**src/rtl/unary_add_n.sv**
```systemverilog
// unary_add_n: N-input unary (bitstream) accumulator with unary drain.
//
// Read phase  (read_or_write=0): adds popcount(din) to the counter and flags
//   overflow on C whenever the true sum exceeds 2^CNT_W-1.
// Write phase (read_or_write=1): emits up to OUT_W ones per cycle on dout
//   (thermometer, LSB first), decrements the counter by the amount emitted and
//   pulses done on the chunk that empties it.
//
// Optional feature macro: UNARY_SAT_EN
//   defined   -> the counter saturates at 2^CNT_W-1 on overflow
//   undefined -> the counter wraps modulo 2^CNT_W (default)
//
// Ports:
//   clk           in   1       rising-edge clock
//   rst_n         in   1       asynchronous active-low reset
//   en            in   1       cycle enable; 0 holds all state and outputs
//   read_or_write in   1       0 = accumulate, 1 = drain
//   din           in   NUM_IN  one bit per input stream per cycle
//   dout          out  OUT_W   registered unary chunk
//   C             out  1       registered overflow flag for the last read
//   done          out  1       registered pulse on the final drain chunk
//   count_o       out  CNT_W   current accumulator register

module unary_add_n #(
  parameter int unsigned NUM_IN = 2,
  parameter int unsigned CNT_W  = 13,
  parameter int unsigned OUT_W  = 1
) (
  input  logic              clk,
  input  logic              rst_n,
  input  logic              en,
  input  logic              read_or_write,
  input  logic [NUM_IN-1:0] din,
  output logic [OUT_W-1:0]  dout,
  output logic              C,
  output logic              done,
  output logic [CNT_W-1:0]  count_o
);

  // Popcount needs enough bits to hold NUM_IN itself.
  localparam int unsigned PopW = $clog2(NUM_IN + 1);
  // Sum width wide enough that count + popcount never loses a carry.
  localparam int unsigned SumW = CNT_W + PopW;

  localparam logic [CNT_W-1:0] OutWC = CNT_W'(OUT_W);

  logic [CNT_W-1:0] r_count;
  logic [OUT_W-1:0] r_dout;
  logic             r_c;
  logic             r_done;

  logic [PopW-1:0]  w_pop;
  logic [SumW-1:0]  w_sum;
  logic             w_ovf;
  logic [CNT_W-1:0] w_rd_count;
  logic [CNT_W-1:0] w_take;
  logic             w_last;
  logic [OUT_W-1:0] w_therm;

  logic [CNT_W-1:0] w_count_nxt;
  logic [OUT_W-1:0] w_dout_nxt;
  logic             w_c_nxt;
  logic             w_done_nxt;

  // Read datapath ------------------------------------------------------------

  always_comb begin
    w_pop = '0;
    for (int i = 0; i < NUM_IN; i++) begin
      w_pop = w_pop + PopW'(din[i]);
    end
  end

  assign w_sum = SumW'(r_count) + SumW'(w_pop);
  // Any bit above the counter width means the true sum exceeds the max count.
  assign w_ovf = |w_sum[SumW-1:CNT_W];

`ifdef UNARY_SAT_EN
  assign w_rd_count = w_ovf ? {CNT_W{1'b1}} : w_sum[CNT_W-1:0];
`else
  assign w_rd_count = w_sum[CNT_W-1:0];
`endif

  // Write datapath -----------------------------------------------------------

  // Amount drained this cycle: min(count, OUT_W). A zero count drains nothing.
  assign w_take = (r_count <= OutWC) ? r_count : OutWC;
  assign w_last = (r_count != '0) && (r_count <= OutWC);

  // Lane i is lit iff more than i units remain, which gives min(count, OUT_W)
  // ones packed from the LSB.
  always_comb begin
    w_therm = '0;
    for (int i = 0; i < OUT_W; i++) begin
      w_therm[i] = (r_count > CNT_W'(i));
    end
  end

  // Next state ---------------------------------------------------------------

  always_comb begin
    w_count_nxt = r_count;
    w_dout_nxt  = '0;
    w_c_nxt     = 1'b0;
    w_done_nxt  = 1'b0;
    if (read_or_write) begin
      w_count_nxt = r_count - w_take;
      w_dout_nxt  = w_therm;
      w_done_nxt  = w_last;
    end else begin
      w_count_nxt = w_rd_count;
      w_c_nxt     = w_ovf;
    end
  end

  always_ff @(posedge clk or negedge rst_n) begin
    if (!rst_n) begin
      r_count <= '0;
      r_dout  <= '0;
      r_c     <= 1'b0;
      r_done  <= 1'b0;
    end else if (en) begin
      r_count <= w_count_nxt;
      r_dout  <= w_dout_nxt;
      r_c     <= w_c_nxt;
      r_done  <= w_done_nxt;
    end
  end

  assign dout    = r_dout;
  assign C       = r_c;
  assign done    = r_done;
  assign count_o = r_count;

endmodule

```
**config.mk**
```make
export PLATFORM = ihp-sg13g2
export DESIGN_NAME = unary_add_n
export DESIGN_NICKNAME = d
export VERILOG_FILES = /design/src/rtl/unary_add_n.sv
export SDC_FILE = /design/constraint.sdc
export NUM_CORES = 1
export LEC_CHECK = 0
export ABC_AREA = 1
export BUFFER_PORTS_ARGS = -buffer_cell sg13g2_buf_2
export CORE_AREA = 25 25 88 91
export CTS_BUF_LIST = sg13g2_buf_16
export CTS_CLUSTER_SIZE = 7
export DETAILED_ROUTE_END_ITERATION = 7
export DIE_AREA = 0 0 113 116
export GPL_TIMING_DRIVEN = 1
export PLACE_DENSITY = 0.77
export SLEW_MARGIN = 20
export SYNTH_ARGS = -nofsm -noshare
export SYNTH_HDL_FRONTEND = slang
export SYNTH_SLANG_ARGS = --single-unit
export TNS_END_PERCENT = 50
```
**constraint.sdc**
```tcl
create_clock -name clk -period 2.5 [get_ports clk]
set_input_delay 0.25 -clock clk [delete_from_list [all_inputs] [get_ports clk]]
set_output_delay 0.25 -clock clk [all_outputs]
set_load 0.02 [all_outputs]
```
Yosys cells after proc, flatten, opt, wreduce, memory -nomap -nowiden
Index checks and enable logic that the tools add are counted.
{ "totals": {"regBits": 16, "output_inout_bits": 16} }
{ "op_classes": {"reduce_logical": 3, "n_addsub": 3, "muxes": 5, "order_cmp": 2} }
{ "op_table": {"columns": ["operator", "n"], "rows": [
  ["two-way mux 13 bit", 2],
  ["adder 13 x 2 -> 14 bit", 1],
  ["greater-than comparator 13 x 1 -> 1 bit (second input constant)", 1],
  ["less-or-equal comparator 13 x 1 -> 1 bit (second input constant)", 1],
  ["nonzero test 13 bit", 1],
  ["subtractor 13 bit", 1],
  ["two-way mux 1 bit", 3],
  ["adder 1 x 1 -> 2 bit", 1],
  ["OR reduction 2 bit", 1],
  ["logical AND 1 bit", 1]
]} }

Logic depth before layout (Yosys ltp)
Gate-level depths: netlist of the first run.
{ "logic_depth": {"word_depth": 4, "ltp_mapped": 11, "ltp_nobuf": 11} }

Least setup slack after synthesis of the first run
Ideal clock, no wire load.
{ "synth_path": {"path_type": "reg2reg", "start": "register r_count[5], in the netlist count_o[5]", "end": "register r_count[12], in the netlist count_o[12]", "slack_ns": 1.367, "t_required_ns": 2.379, "path_stages_with_launch": 9, "period_less_slack_ns": 1.133, "arrival_ns": 1.013, "path_cell_list": "dfrbpq_1 nand3_1 nor2_1 nand3_1 nor3_2 nand4_1 nor2_2 nor2_1 nor2_1"} }
{ "synth_via": {"elab_chain_cells": 4, "elab_cells_between_ends": 5, "cone_classes": "add/sub (2); order compare (1); mux (2)"} }
{ "synth_rtl": {"columns": ["item", "line_no", "text"], "rows": [
  ["start, declared", "47", "logic [CNT_W-1:0] r_count;"],
  ["start signal, assigned", "123", "r_count <= w_count_nxt;"],
  ["less-or-equal comparator 13 x 1 -> 1 bit", "87", "assign w_take = (r_count <= OutWC) ? r_count : OutWC;"],
  ["two-way mux 13 bit", "87", null],
  ["subtractor 13 bit", "107", "w_count_nxt = r_count - w_take;"],
  ["two-way mux 13 bit *", "106", "if (read_or_write) begin"]
]} }
Every way passes the cells marked *; elsewhere a longest branch is shown, timed or not.
A chain may end at the register's enable or synchronous reset.

Worst setup path in the final report of the first run
{ "layout_path": {"start": "register r_count[9], in the netlist count_o[9]", "end": "register r_count[3], in the netlist count_o[3]"} }
{ "layout_via": {"elab_chain_cells": 4} }
{ "layout_rtl": {"columns": ["item", "line_no"], "rows": [
  ["less-or-equal comparator 13 x 1 -> 1 bit", "87"],
  ["two-way mux 13 bit", "87"],
  ["subtractor 13 bit", "107"],
  ["two-way mux 13 bit", "106"]
]} }
No other way between the ends.

==> impl_metrics.py, run 1 <==
metrics = {
    "yosys": {
        "yosys_warnings": 1,
        "synth_area_per_cell_um2": 13.3,
        "ys_top_cells_by_area": "sg13g2_dfrbpq_1, sg13g2_nand2_1, sg13g2_xnor2_1",
        "synth.ff_latch_count": 16,
        "post-synth-top-area-fraction_pct": 42.3,
        "synth_area_leader_cell": "sg13g2_dfrbpq_1",
        "synthesis.instances": 139,
        "synth.net_count": 145,
        "synth_seq_area_share_pct": 42.3,
        "cell_area_after_technology_mapping_mm2": 0.00185,
        "netlist_cell_types": 22,
    },
    "setup_path": {
        "path_max_fanout": 7,
        "worstPathArrival_ps": 1230,
        "critical_path_class": "reg -> reg",
        "worst_setup_path_start_kind": "flip-flop",
        "worstSetupEndpointType": "flip-flop",
        "crit_required_ps": 2510,
    },
    "worst_hold_path": {
        "hold_path_class": "in -> async",
    },
    "timing": {
        "hold_violations": 0,
        "setup_viol": 0,
        "fin_worst_hold_slack_ps": 288,
        "setup_tns_ps": 0,
        "final_period_minus_worst_setup_slack_ps": 1220,
        "setup_repair_after_global_routing_missed_its_margin": "false",
        "tightestPinTransition_ps": 207,
        "final_min_period_over_clock_period_pct": 48.9,
        "finalWorstSetupSlack_ps": 1280,
        "drv_fanout": 0,
        "fin_skew_ps": 0.689,
        "slew_headroom_pct": 91.8,
        "number_of_max_slew_violations_in_the_final_report": 0,
        "fmaxAchievable_mhz": 819,
    },
    "run_status": {
        "status": "completed",
    },
    "global_route": {
        "grt-busiest-layer": "Metal2",
        "globalRoutemetal3Util_pct": 5.71,
        "gr-usage-all-layers_pct": 3.86,
        "first_pass_grt_wire_length_um": 5510,
        "groute.layer.metal4.usage_pct": 0,
        "grt_start_max_net_pins": 9,
        "grt_antenna_before_repair": 0,
        "gr-usage-metal2_pct": 10.2,
        "grt_pass1_vias": 937,
        "global_route.overflow_total": 0,
    },
    "cts": {
        "clkLatencyLatePin_ps": 130,
        "cts.repair_timing.setup_buffer_count": 0,
        "cts-hold-fix-buffers": 0,
        "clk_pin_slew_worst_paths_ps": 20,
        "tritoncts.num_buffers": 5,
        "clock_tree_from_tritoncts": "done",
        "cts-root-buf": "sg13g2_buf_16",
        "clockBufferDepth": 2,
        "cts_sinks": 16,
        "cts_htree_levels": 2,
        "cts_resized": 0,
    },
    "place": {
        "io_buffers": 21,
        "pre_cts_slack_ps": 1230,
        "routabilityCongestion": 0.502,
        "place.detailed.hpwl_um": 2710,
    },
    "floorplan": {
        "initial_core_util_pct": 46.2,
        "die_width_um": 113,
        "placement_rows": 17,
        "die_area_mm2": 0.0131,
        "coreArea_mm2": 0.00401,
        "tap_cells": 0,
        "die_h_um": 116,
        "boundary_pin_count": 22,
    },
    "power": {
        "clkPwrFrac_pct": 33.5,
        "swShare_pct": 25.5,
        "power_frac_comb_pct": 22.3,
        "seq_power_share_pct": 44.2,
        "leakagePower_nw": 123,
        "vdd_ir_drop_max_v": 0.00284,
        "power.net_switching_mw": 0.287,
        "p_int_mw": 0.839,
        "power_density_over_cell_area_mw_per_mm2": 495,
    },
    "drt": {
        "metal3RoutedLength_um": 1330,
        "detailed_route_iter0_violations": 56,
        "drt-pass1-iter-count": 4,
        "post_route_metal2_wirelength_um": 1850,
        "post_drt_wl_per_cell_um": 19.3,
        "metal4WireLength_um": 68,
        "post-route-drc-count": 0,
        "via_count": 932,
        "detail_route.vias_per_cell": 5.55,
        "route.antenna.remaining_nets": 0,
        "drt_wl_total_um": 3250,
    },
    "final_layout": {
        "syn2layout_area_growth_pct": 22.8,
        "commonest_non_fill_non_tap_cell_in_the_layout": "sg13g2_nand2_1",
        "seq_area_um2": 784,
        "n_antenna_cell": 0,
        "multi_input_area_um2": 943,
        "final_util_pct": 56.7,
        "num-fill-cells": 222,
        "final_cell_mix": "sg13g2_nand2_1, sg13g2_buf_2, sg13g2_dfrbpq_1, sg13g2_inv_1, sg13g2_nor2_1",
        "share_of_final_layout_standard_cells_stronger_than_drive_strength_1_pct": 20.2,
        "num-nets-final": 176,
    },
    "run": {
        "number_of_max_cap_violations": 0,
    },
}
final timing paths:
check | startpoint | to | slack [ps] | cells after the start
max | count_o[9] | count_o[3] | 1280 | 9
min in group clk | done | done | 290 | 2
max reg2reg | count_o[9] | count_o[3] | 1280 | 9
min reg2reg | done | done | 290 | 2
max in group asynchronous | rst_n | count_o[7] | 1940 | 2
min | rst_n | count_o[11] | 290 | 1
cell families (layout without fill, tap and decap cells):
group | after synthesis | in the layout | synth area share [%]
XOR/XNOR | 8 | 8 | 6.27
AND/OR/NAND/NOR | 75 | 75 | 33.9
buffers and inverters | 19 | 48 | 6.76
AO/OA/AOI/OAI | 21 | 21 | 10.8
flip-flops | 16 | 16 | 42.3
state kept, by name, summed over array words and instances, names as in the netlist:
name	cells
C	1
count_o	13
done	1
dout	1
power by group through the flow:
stage / Combinational [mW] / Clock (mW) / Sequential (mW)
after global placement: 0.250 / 0 / 0.500
final: 0.251 / 0.377 / 0.498
after floorplan: 0.126 / 0 / 0.533
after CTS: 0.258 / 0.383 / 0.499
after global routing: 0.284 / 0.394 / 0.509
after detailed placement: 0.256 / 0 / 0.501
final cells by class:
| cell class | count | share of cell area [%] |
|---|---|---|
| sequential | 16 | 34.4 |
| multi-input combinational | 104 | 41.5 |
| timing repair buffer | 26 | 9.97 |
| clock buffer | 5 | 9.97 |
| inverter | 17 | 4.15 |
synthesized netlist by cell type:
master and instances:
sg13g2_nor2b_1 1, sg13g2_nand2_1 32, sg13g2_nor3_2 2, sg13g2_nor2_1 14
sg13g2_and2_1 1, sg13g2_buf_1 1, sg13g2_xnor2_1 8, sg13g2_inv_1 16
sg13g2_nor3_1 3, sg13g2_a21oi_1 11, sg13g2_buf_8 1, sg13g2_a22oi_1 2
sg13g2_dfrbpq_1 16, sg13g2_nor2_2 4, sg13g2_nor4_1 1, sg13g2_nand3b_1 1
sg13g2_o21ai_1 7, sg13g2_a21oi_2 1, sg13g2_nand4_1 2, sg13g2_inv_2 1
sg13g2_nand3_1 8, sg13g2_nand2b_1 6
per-stage QoR:
step / instances / total power, mW / cell area (um^2)
global route: 168 / 1.19 / 2280
CTS: 168 / 1.14 / 2280
floorplan: 139 / 0.658 / 1850
finish: 168 / 1.13 / 2280
global placement: 163 / 0.749 / 2050
detailed placement: 163 / 0.757 / 2050
routing by layer:
layer,part of all wire [%],up-vias
Metal3,41,21
Metal5,0,-
Metal1,-,521
Metal2,57,390
Metal4,2.1,0
worst max-delay path: stages (launching register included):
cell             delay, ps
sg13g2_dfrbpq_1        230
sg13g2_nor2_2          110
sg13g2_nand3b_1        160
sg13g2_nor2_1          110
sg13g2_nand2_1         110
sg13g2_nand3_1          90
sg13g2_nand2b_1        100
sg13g2_nand2_1          50
sg13g2_nand2_1          40
sg13g2_xnor2_1          80
Note: power is estimated with default switching activity, not from simulation.
==> run 2, diff against run 1 <==
==> constraint.sdc (replaced) <==
create_clock -name clk -period 1.25 [get_ports clk]
set_input_delay 0.125 -clock clk [delete_from_list [all_inputs] [get_ports clk]]
set_output_delay 0.125 -clock clk [all_outputs]
set_load 0.02 [all_outputs]
==> impl_metrics.py, run 2 (same netlist as run 1, synthesis figures left out) <==
metrics = {
    "setup_path": {
        "setup.reg_to_reg.worst_slack_ps": 40,
        "worstPathArrival_ps": 1220,
        "worst_setup_path_start_kind": "flip-flop",
        "critical_path_class": "reg -> reg",
        "reg2reg_depth": 8,
        "crit_required_ps": 1260,
        "worst_setup_path_endpoint": "count_o[12]",
        "path_max_fanout": 5,
        "r2r-start": "count_o[5]",
        "crit_path_launch": "count_o[5]",
        "worstSetupEndpointType": "flip-flop",
        "crit_reg_reg_endpoint": "count_o[12]",
    },
    "worst_hold_path": {
        "hold_path_class": "in -> async",
    },
    "global_route": {
        "first_pass_grt_wire_length_um": 6290,
        "grt_start_max_net_pins": 9,
        "grt_pass1_vias": 1018,
        "grt_antenna_before_repair": 0,
        "gr-usage-all-layers_pct": 4.41,
        "global_route.overflow_total": 0,
    },
    "floorplan": {
        "initial_core_util_pct": 46.2,
        "tap_cells": 0,
        "die_h_um": 116,
        "coreArea_mm2": 0.00401,
        "die_area_mm2": 0.0131,
        "boundary_pin_count": 22,
        "die_width_um": 113,
        "placement_rows": 17,
    },
    "power": {
        "power_density_over_cell_area_mw_per_mm2": 979,
        "leakagePower_nw": 114,
        "vdd_ir_drop_max_v": 0.00629,
    },
    "drt": {
        "metal4WireLength_um": 223,
        "post_drt_wl_per_cell_um": 21.8,
        "post-route-drc-count": 0,
        "drt_wl_total_um": 3990,
        "metal3RoutedLength_um": 1580,
        "detailed_route_iter0_violations": 91,
        "drt-pass1-iter-count": 4,
        "detail_route.vias_per_cell": 5.84,
        "via_count": 1068,
        "route.antenna.remaining_nets": 0,
        "post_route_metal2_wirelength_um": 2190,
    },
    "timing": {
        "setup_tns_ps": 0,
        "tightestPinTransition_ps": 233,
        "final_period_minus_worst_setup_slack_ps": 1210,
        "number_of_max_slew_violations_in_the_final_report": 0,
        "fin_worst_hold_slack_ps": 164,
        "fmaxAchievable_mhz": 823,
        "setup_repair_after_global_routing_missed_its_margin": "true",
        "hold_violations": 0,
        "final_min_period_over_clock_period_pct": 97.2,
        "setup_viol": 0,
        "fin_skew_ps": 1.56,
        "finalWorstSetupSlack_ps": 35.2,
        "drv_fanout": 0,
        "slew_headroom_pct": 90.7,
    },
    "cts": {
        "cts_sinks": 16,
        "cts-root-buf": "sg13g2_buf_16",
        "cts-hold-fix-buffers": 0,
        "cts_htree_levels": 2,
        "tritoncts.num_buffers": 5,
        "clk_pin_slew_worst_paths_ps": 20,
        "clock_tree_from_tritoncts": "done",
        "clkLatencyLatePin_ps": 130,
        "clockBufferDepth": 2,
    },
    "run_status": {
        "status": "completed",
    },
    "final_layout": {
        "num-nets-final": 191,
        "final_util_pct": 60.4,
        "postLayoutCellArea_mm2": 0.00242,
        "num-fill-cells": 214,
        "final_cell_mix": "sg13g2_nand2_1, sg13g2_buf_2, sg13g2_buf_1",
        "largest_register_ff_count": 13,
        "commonest_non_fill_non_tap_cell_in_the_layout": "sg13g2_nand2_1",
        "share_of_final_layout_standard_cells_stronger_than_drive_strength_1_pct": 25.1,
        "syn2layout_area_growth_pct": 30.7,
        "n_antenna_cell": 0,
    },
    "place": {
        "routabilityCongestion": 0.502,
        "pre_cts_slack_ps": 11.1,
        "io_buffers": 21,
        "place.detailed.hpwl_um": 3100,
        "placedInstanceArea_mm2": 0.00210,
    },
    "run": {
        "number_of_max_cap_violations": 0,
    },
}
==> run 2: changes by cell type in the layout (fill, tap and decap cells not counted) <==
cell             change
sg13g2_nor2_2        +3
sg13g2_nor2_1        -3
sg13g2_nand2_1       -2
sg13g2_dfrbpq_1      -5
sg13g2_nor3_1        -1
sg13g2_nand2_2       +2
sg13g2_buf_1        +14
sg13g2_buf_2         +1
sg13g2_nor3_2        +1
sg13g2_dfrbpq_2      +5
==> run 2: stage by stage <==
| step | cells | power (mW) |
|---|---|---|
| 2_1_floorplan | 139 | 1.32 |
| 5_1_grt | 183 | 2.49 |
| 3_3_place_gp | 170 | 1.52 |
| 4_1_cts | 175 | 2.33 |
| 6_report | 183 | 2.37 |
| 3_5_place_dp | 170 | 1.55 |
==> run 2: layout make-up <==
type                    count  area (um^2)  share of cell area, %
multi-input cells         104          969                   40.0
flip-flops and latches     16          793                   32.8
repair buffers             41          337                   13.9
clock buffers               5          227                   9.37
inverters                  17         94.3                   3.90
==> run 2: critical path: stages, from the launching register on <==
cell	delay [ps]
sg13g2_dfrbpq_2	200
sg13g2_nand3_1	110
sg13g2_nor2_2	80
sg13g2_nand3_1	140
sg13g2_nor3_2	150
sg13g2_nand4_1	210
sg13g2_nor2_2	100
sg13g2_nor2_1	40
sg13g2_nor2_1	50
==> run 2: worst min path at each step <==
stage | start | to | slack, ps | depth (start not counted)
2_1_floorplan | en | done | 210 | 1
3_3_place_gp | dout | dout | 280 | 2
3_5_place_dp | C | C | 290 | 2
4_1_cts | rst_n | count_o[12] | 160 | 1
5_1_grt | rst_n | count_o[12] | 160 | 1
6_report | rst_n | count_o[12] | 160 | 1
==> run 2: per-layer routing <==
metal / vias to the layer above / part of all wire (%) / GRT usage [%]
Metal3: 39 / 39 / 6.35
Metal2: 474 / 55 / 11.7
Metal5: - / 0.075 / 0
Metal1: 553 / - / -
Metal4: 2 / 5.6 / 0.105
==> run 2: power by group <==
| part | total (mW) | internal [mW] | switching [mW] |
|---|---|---|---|
| logic | 0.600 | 0.247 | 0.353 |
| clock network | 0.765 | 0.581 | 0.185 |
| registers | 1.00 | 0.902 | 0.101 |
==> run 2: what timing repair did <==
action / CTS / global route
endpoints found under the hold margin: 0 / 0
gates resized for setup: 0 / 12
setup buffers: 0 / 8
setup endpoints to repair: 0 / 11
==> run 3, diff against run 2 <==
--- a/config.mk
+++ b/config.mk
@@ -7,13 +7,15 @@
 export LEC_CHECK = 0
 export ABC_AREA = 1
 export BUFFER_PORTS_ARGS = -buffer_cell sg13g2_buf_2
-export CORE_AREA = 25 25 88 91
+export CELL_PAD_IN_SITES_DETAIL_PLACEMENT = 0
+export CELL_PAD_IN_SITES_GLOBAL_PLACEMENT = 1
+export CORE_AREA = 25 25 93 96
 export CTS_BUF_LIST = sg13g2_buf_16
 export CTS_CLUSTER_SIZE = 7
 export DETAILED_ROUTE_END_ITERATION = 7
-export DIE_AREA = 0 0 113 116
+export DIE_AREA = 0 0 118 121
 export GPL_TIMING_DRIVEN = 1
-export PLACE_DENSITY = 0.77
+export PLACE_DENSITY = 0.84
 export SLEW_MARGIN = 20
 export SYNTH_ARGS = -nofsm -noshare
 export SYNTH_HDL_FRONTEND = slang
==> impl_metrics.py, run 3 (same netlist as run 1, synthesis figures left out) <==
metrics = {
    "run_status": {
        "status": "completed",
    },
    "power": {
        "power_density_over_cell_area_mw_per_mm2": 962,
        "vdd_ir_drop_max_v": 0.00386,
        "leakagePower_nw": 144,
        "total_power_mw": 2.38,
    },
    "worst_hold_path": {
        "hold_path_class": "in -> reg",
        "holdCritStartpoint": "en",
        "whs_endpoint": "done",
        "hold_path_depth": 2,
    },
    "timing": {
        "hold_violations": 0,
        "fin_worst_hold_slack_ps": 184,
        "setup_viol": 0,
        "tightestPinTransition_ps": 192,
        "setup_repair_after_global_routing_missed_its_margin": "true",
        "fin_skew_ps": 1.69,
        "number_of_max_slew_violations_in_the_final_report": 0,
        "drv_fanout": 0,
        "slew_headroom_pct": 92.4,
        "final_period_minus_worst_setup_slack_ps": 1200,
        "final_min_period_over_clock_period_pct": 96.4,
        "finalWorstSetupSlack_ps": 45.6,
        "fmaxAchievable_mhz": 830,
    },
    "final_layout": {
        "share_of_final_layout_standard_cells_stronger_than_drive_strength_1_pct": 30.3,
        "n_antenna_cell": 0,
        "postLayoutCellArea_mm2": 0.00247,
        "syn2layout_area_growth_pct": 33.6,
        "final_util_pct": 54.1,
        "multi_input_area_mm2": 0.00101,
        "num-nets-final": 193,
        "largest_register_ff_count": 13,
        "commonest_non_fill_non_tap_cell_in_the_layout": "sg13g2_nand2_1",
        "final_cell_mix": "sg13g2_nand2_1, sg13g2_buf_2, sg13g2_buf_1",
        "seq_area_um2": 791,
        "num-fill-cells": 278,
    },
    "global_route": {
        "global_route.overflow_total": 0,
        "first_pass_grt_wire_length_um": 6420,
        "grt_pass1_vias": 1023,
        "grt_start_max_net_pins": 8,
        "gr-usage-all-layers_pct": 4.20,
        "grt_antenna_before_repair": 0,
    },
    "drt": {
        "metal4WireLength_um": 76,
        "detail_route.vias_per_cell": 5.59,
        "drt-pass1-iter-count": 4,
        "post-route-drc-count": 0,
        "route.antenna.remaining_nets": 0,
        "post_drt_wl_per_cell_um": 21.7,
        "post_route_metal2_wirelength_um": 2340,
        "detailed_route_iter0_violations": 80,
        "via_count": 1034,
        "metal3RoutedLength_um": 1580,
        "drt_wl_total_um": 4020,
    },
    "cts": {
        "cts-hold-fix-buffers": 0,
        "cts_sinks": 16,
        "clkLatencyLatePin_ps": 130,
        "cts_htree_levels": 2,
        "cts-root-buf": "sg13g2_buf_16",
        "tritoncts.num_buffers": 5,
        "clk_pin_slew_worst_paths_ps": 20,
        "clockBufferDepth": 2,
        "clock_tree_from_tritoncts": "done",
    },
    "place": {
        "place.detailed.hpwl_um": 3130,
        "io_buffers": 21,
        "pre_cts_slack_ps": -15.6,
        "routabilityCongestion": 0.494,
        "placedInstanceArea_mm2": 0.00212,
    },
    "setup_path": {
        "crit_required_ps": 1260,
        "worstSetupEndpointType": "flip-flop",
        "r2r-start": "count_o[0]",
        "reg2reg_depth": 8,
        "critical_path_class": "reg -> reg",
        "crit_reg_reg_endpoint": "count_o[12]",
        "setup.reg_to_reg.worst_slack_ps": 50,
        "worstPathArrival_ps": 1220,
        "timing.critical_path.slowest_cell_delay_ps": 210,
        "critical_path.cell_chain": "nor2_2 -> o21ai_1 -> nand3_1 -> nor3_2 -> nand4_1 -> nor2_2 -> nor2_1 -> nor2_1",
        "path_max_fanout": 4,
        "worst_path_max_delay_cell": "sg13g2_nand4_1",
        "worst_setup_path_start_kind": "flip-flop",
    },
    "floorplan": {
        "tap_cells": 0,
        "die_width_um": 118,
        "initial_core_util_pct": 40.5,
        "die_area_mm2": 0.0143,
        "placement_rows": 18,
        "die_h_um": 121,
        "coreArea_mm2": 0.00457,
        "boundary_pin_count": 22,
    },
    "run": {
        "number_of_max_cap_violations": 0,
    },
}
[run 3: cell types whose count changed in the layout (fill, tap and decap cells not counted), moves of 2 or more]
cell / before / now
sg13g2_nor2_1: 11 / 9
sg13g2_nand2_2: 2 / 9
sg13g2_buf_1: 19 / 21
sg13g2_nor2_2: 7 / 9
sg13g2_nand2_1: 30 / 23
[run 3: per-stage QoR]
step / cells / setup TNS (ps)
final: 185 / 0
after floorplan: 139 / 0
after detailed placement: 173 / -30.2
after global routing: 185 / -208
after CTS: 182 / 0
after global placement: 173 / -4.46
[run 3: worst max-delay path by stage]
stage | from | end | slack [ps] | cells past startpoint
finish | count_o[0] | count_o[12] | 50 | 8
global route | count_o[0] | count_o[12] | -60 | 8
CTS | count_o[5] | count_o[12] | 10 | 8
detailed placement | count_o[5] | C | -20 | 8
global placement | count_o[5] | count_o[12] | -3 | 8
floorplan | count_o[5] | count_o[12] | 120 | 8
[run 3: worst max-delay path, delay by kind of cell (launching register included)]
| kind | cells | cell delay (ps) |
|---|---|---|
| DFF | 1 | 190 |
| and+or+nand+nor | 7 | 740 |
| AOI/OAI and AO/OA | 1 | 150 |
[run 3: per-layer routing]
layer   share of wire [%]  vias to the layer above  GRT usage (%)
Metal1                  -                      555              -
Metal2                 58                      456           11.3
Metal3                 39                       21           6.19
Metal4                1.9                        2              0
Metal5               0.57                        -              0
[run 3: area by class of cell]
type | instances | share of cell area, %
Inverter | 17 | 3.89
Multi-Input combinational cell | 104 | 40.8
Sequential cell | 16 | 32.0
Clock buffer | 5 | 9.16
Timing Repair Buffer | 43 | 14.2
[run 3: timing repair]
item / 4_1_cts / 5_1_grt
cloned: 0 / 0
setup buffers: 4 / 4
resized for setup: 1 / 21
setup endpoints to repair: 2 / 12
pin swaps: 3 / 11
hold endpoints to repair: 0 / 0
[run 3: power breakdown]
part | switching [mW] | total (mW) | internal [mW]
Clock | 0.188 | 0.769 | 0.581
Sequential | 0.0889 | 0.988 | 0.899
Combinational | 0.367 | 0.624 | 0.257
Total | 0.644 | 2.38 | 1.74
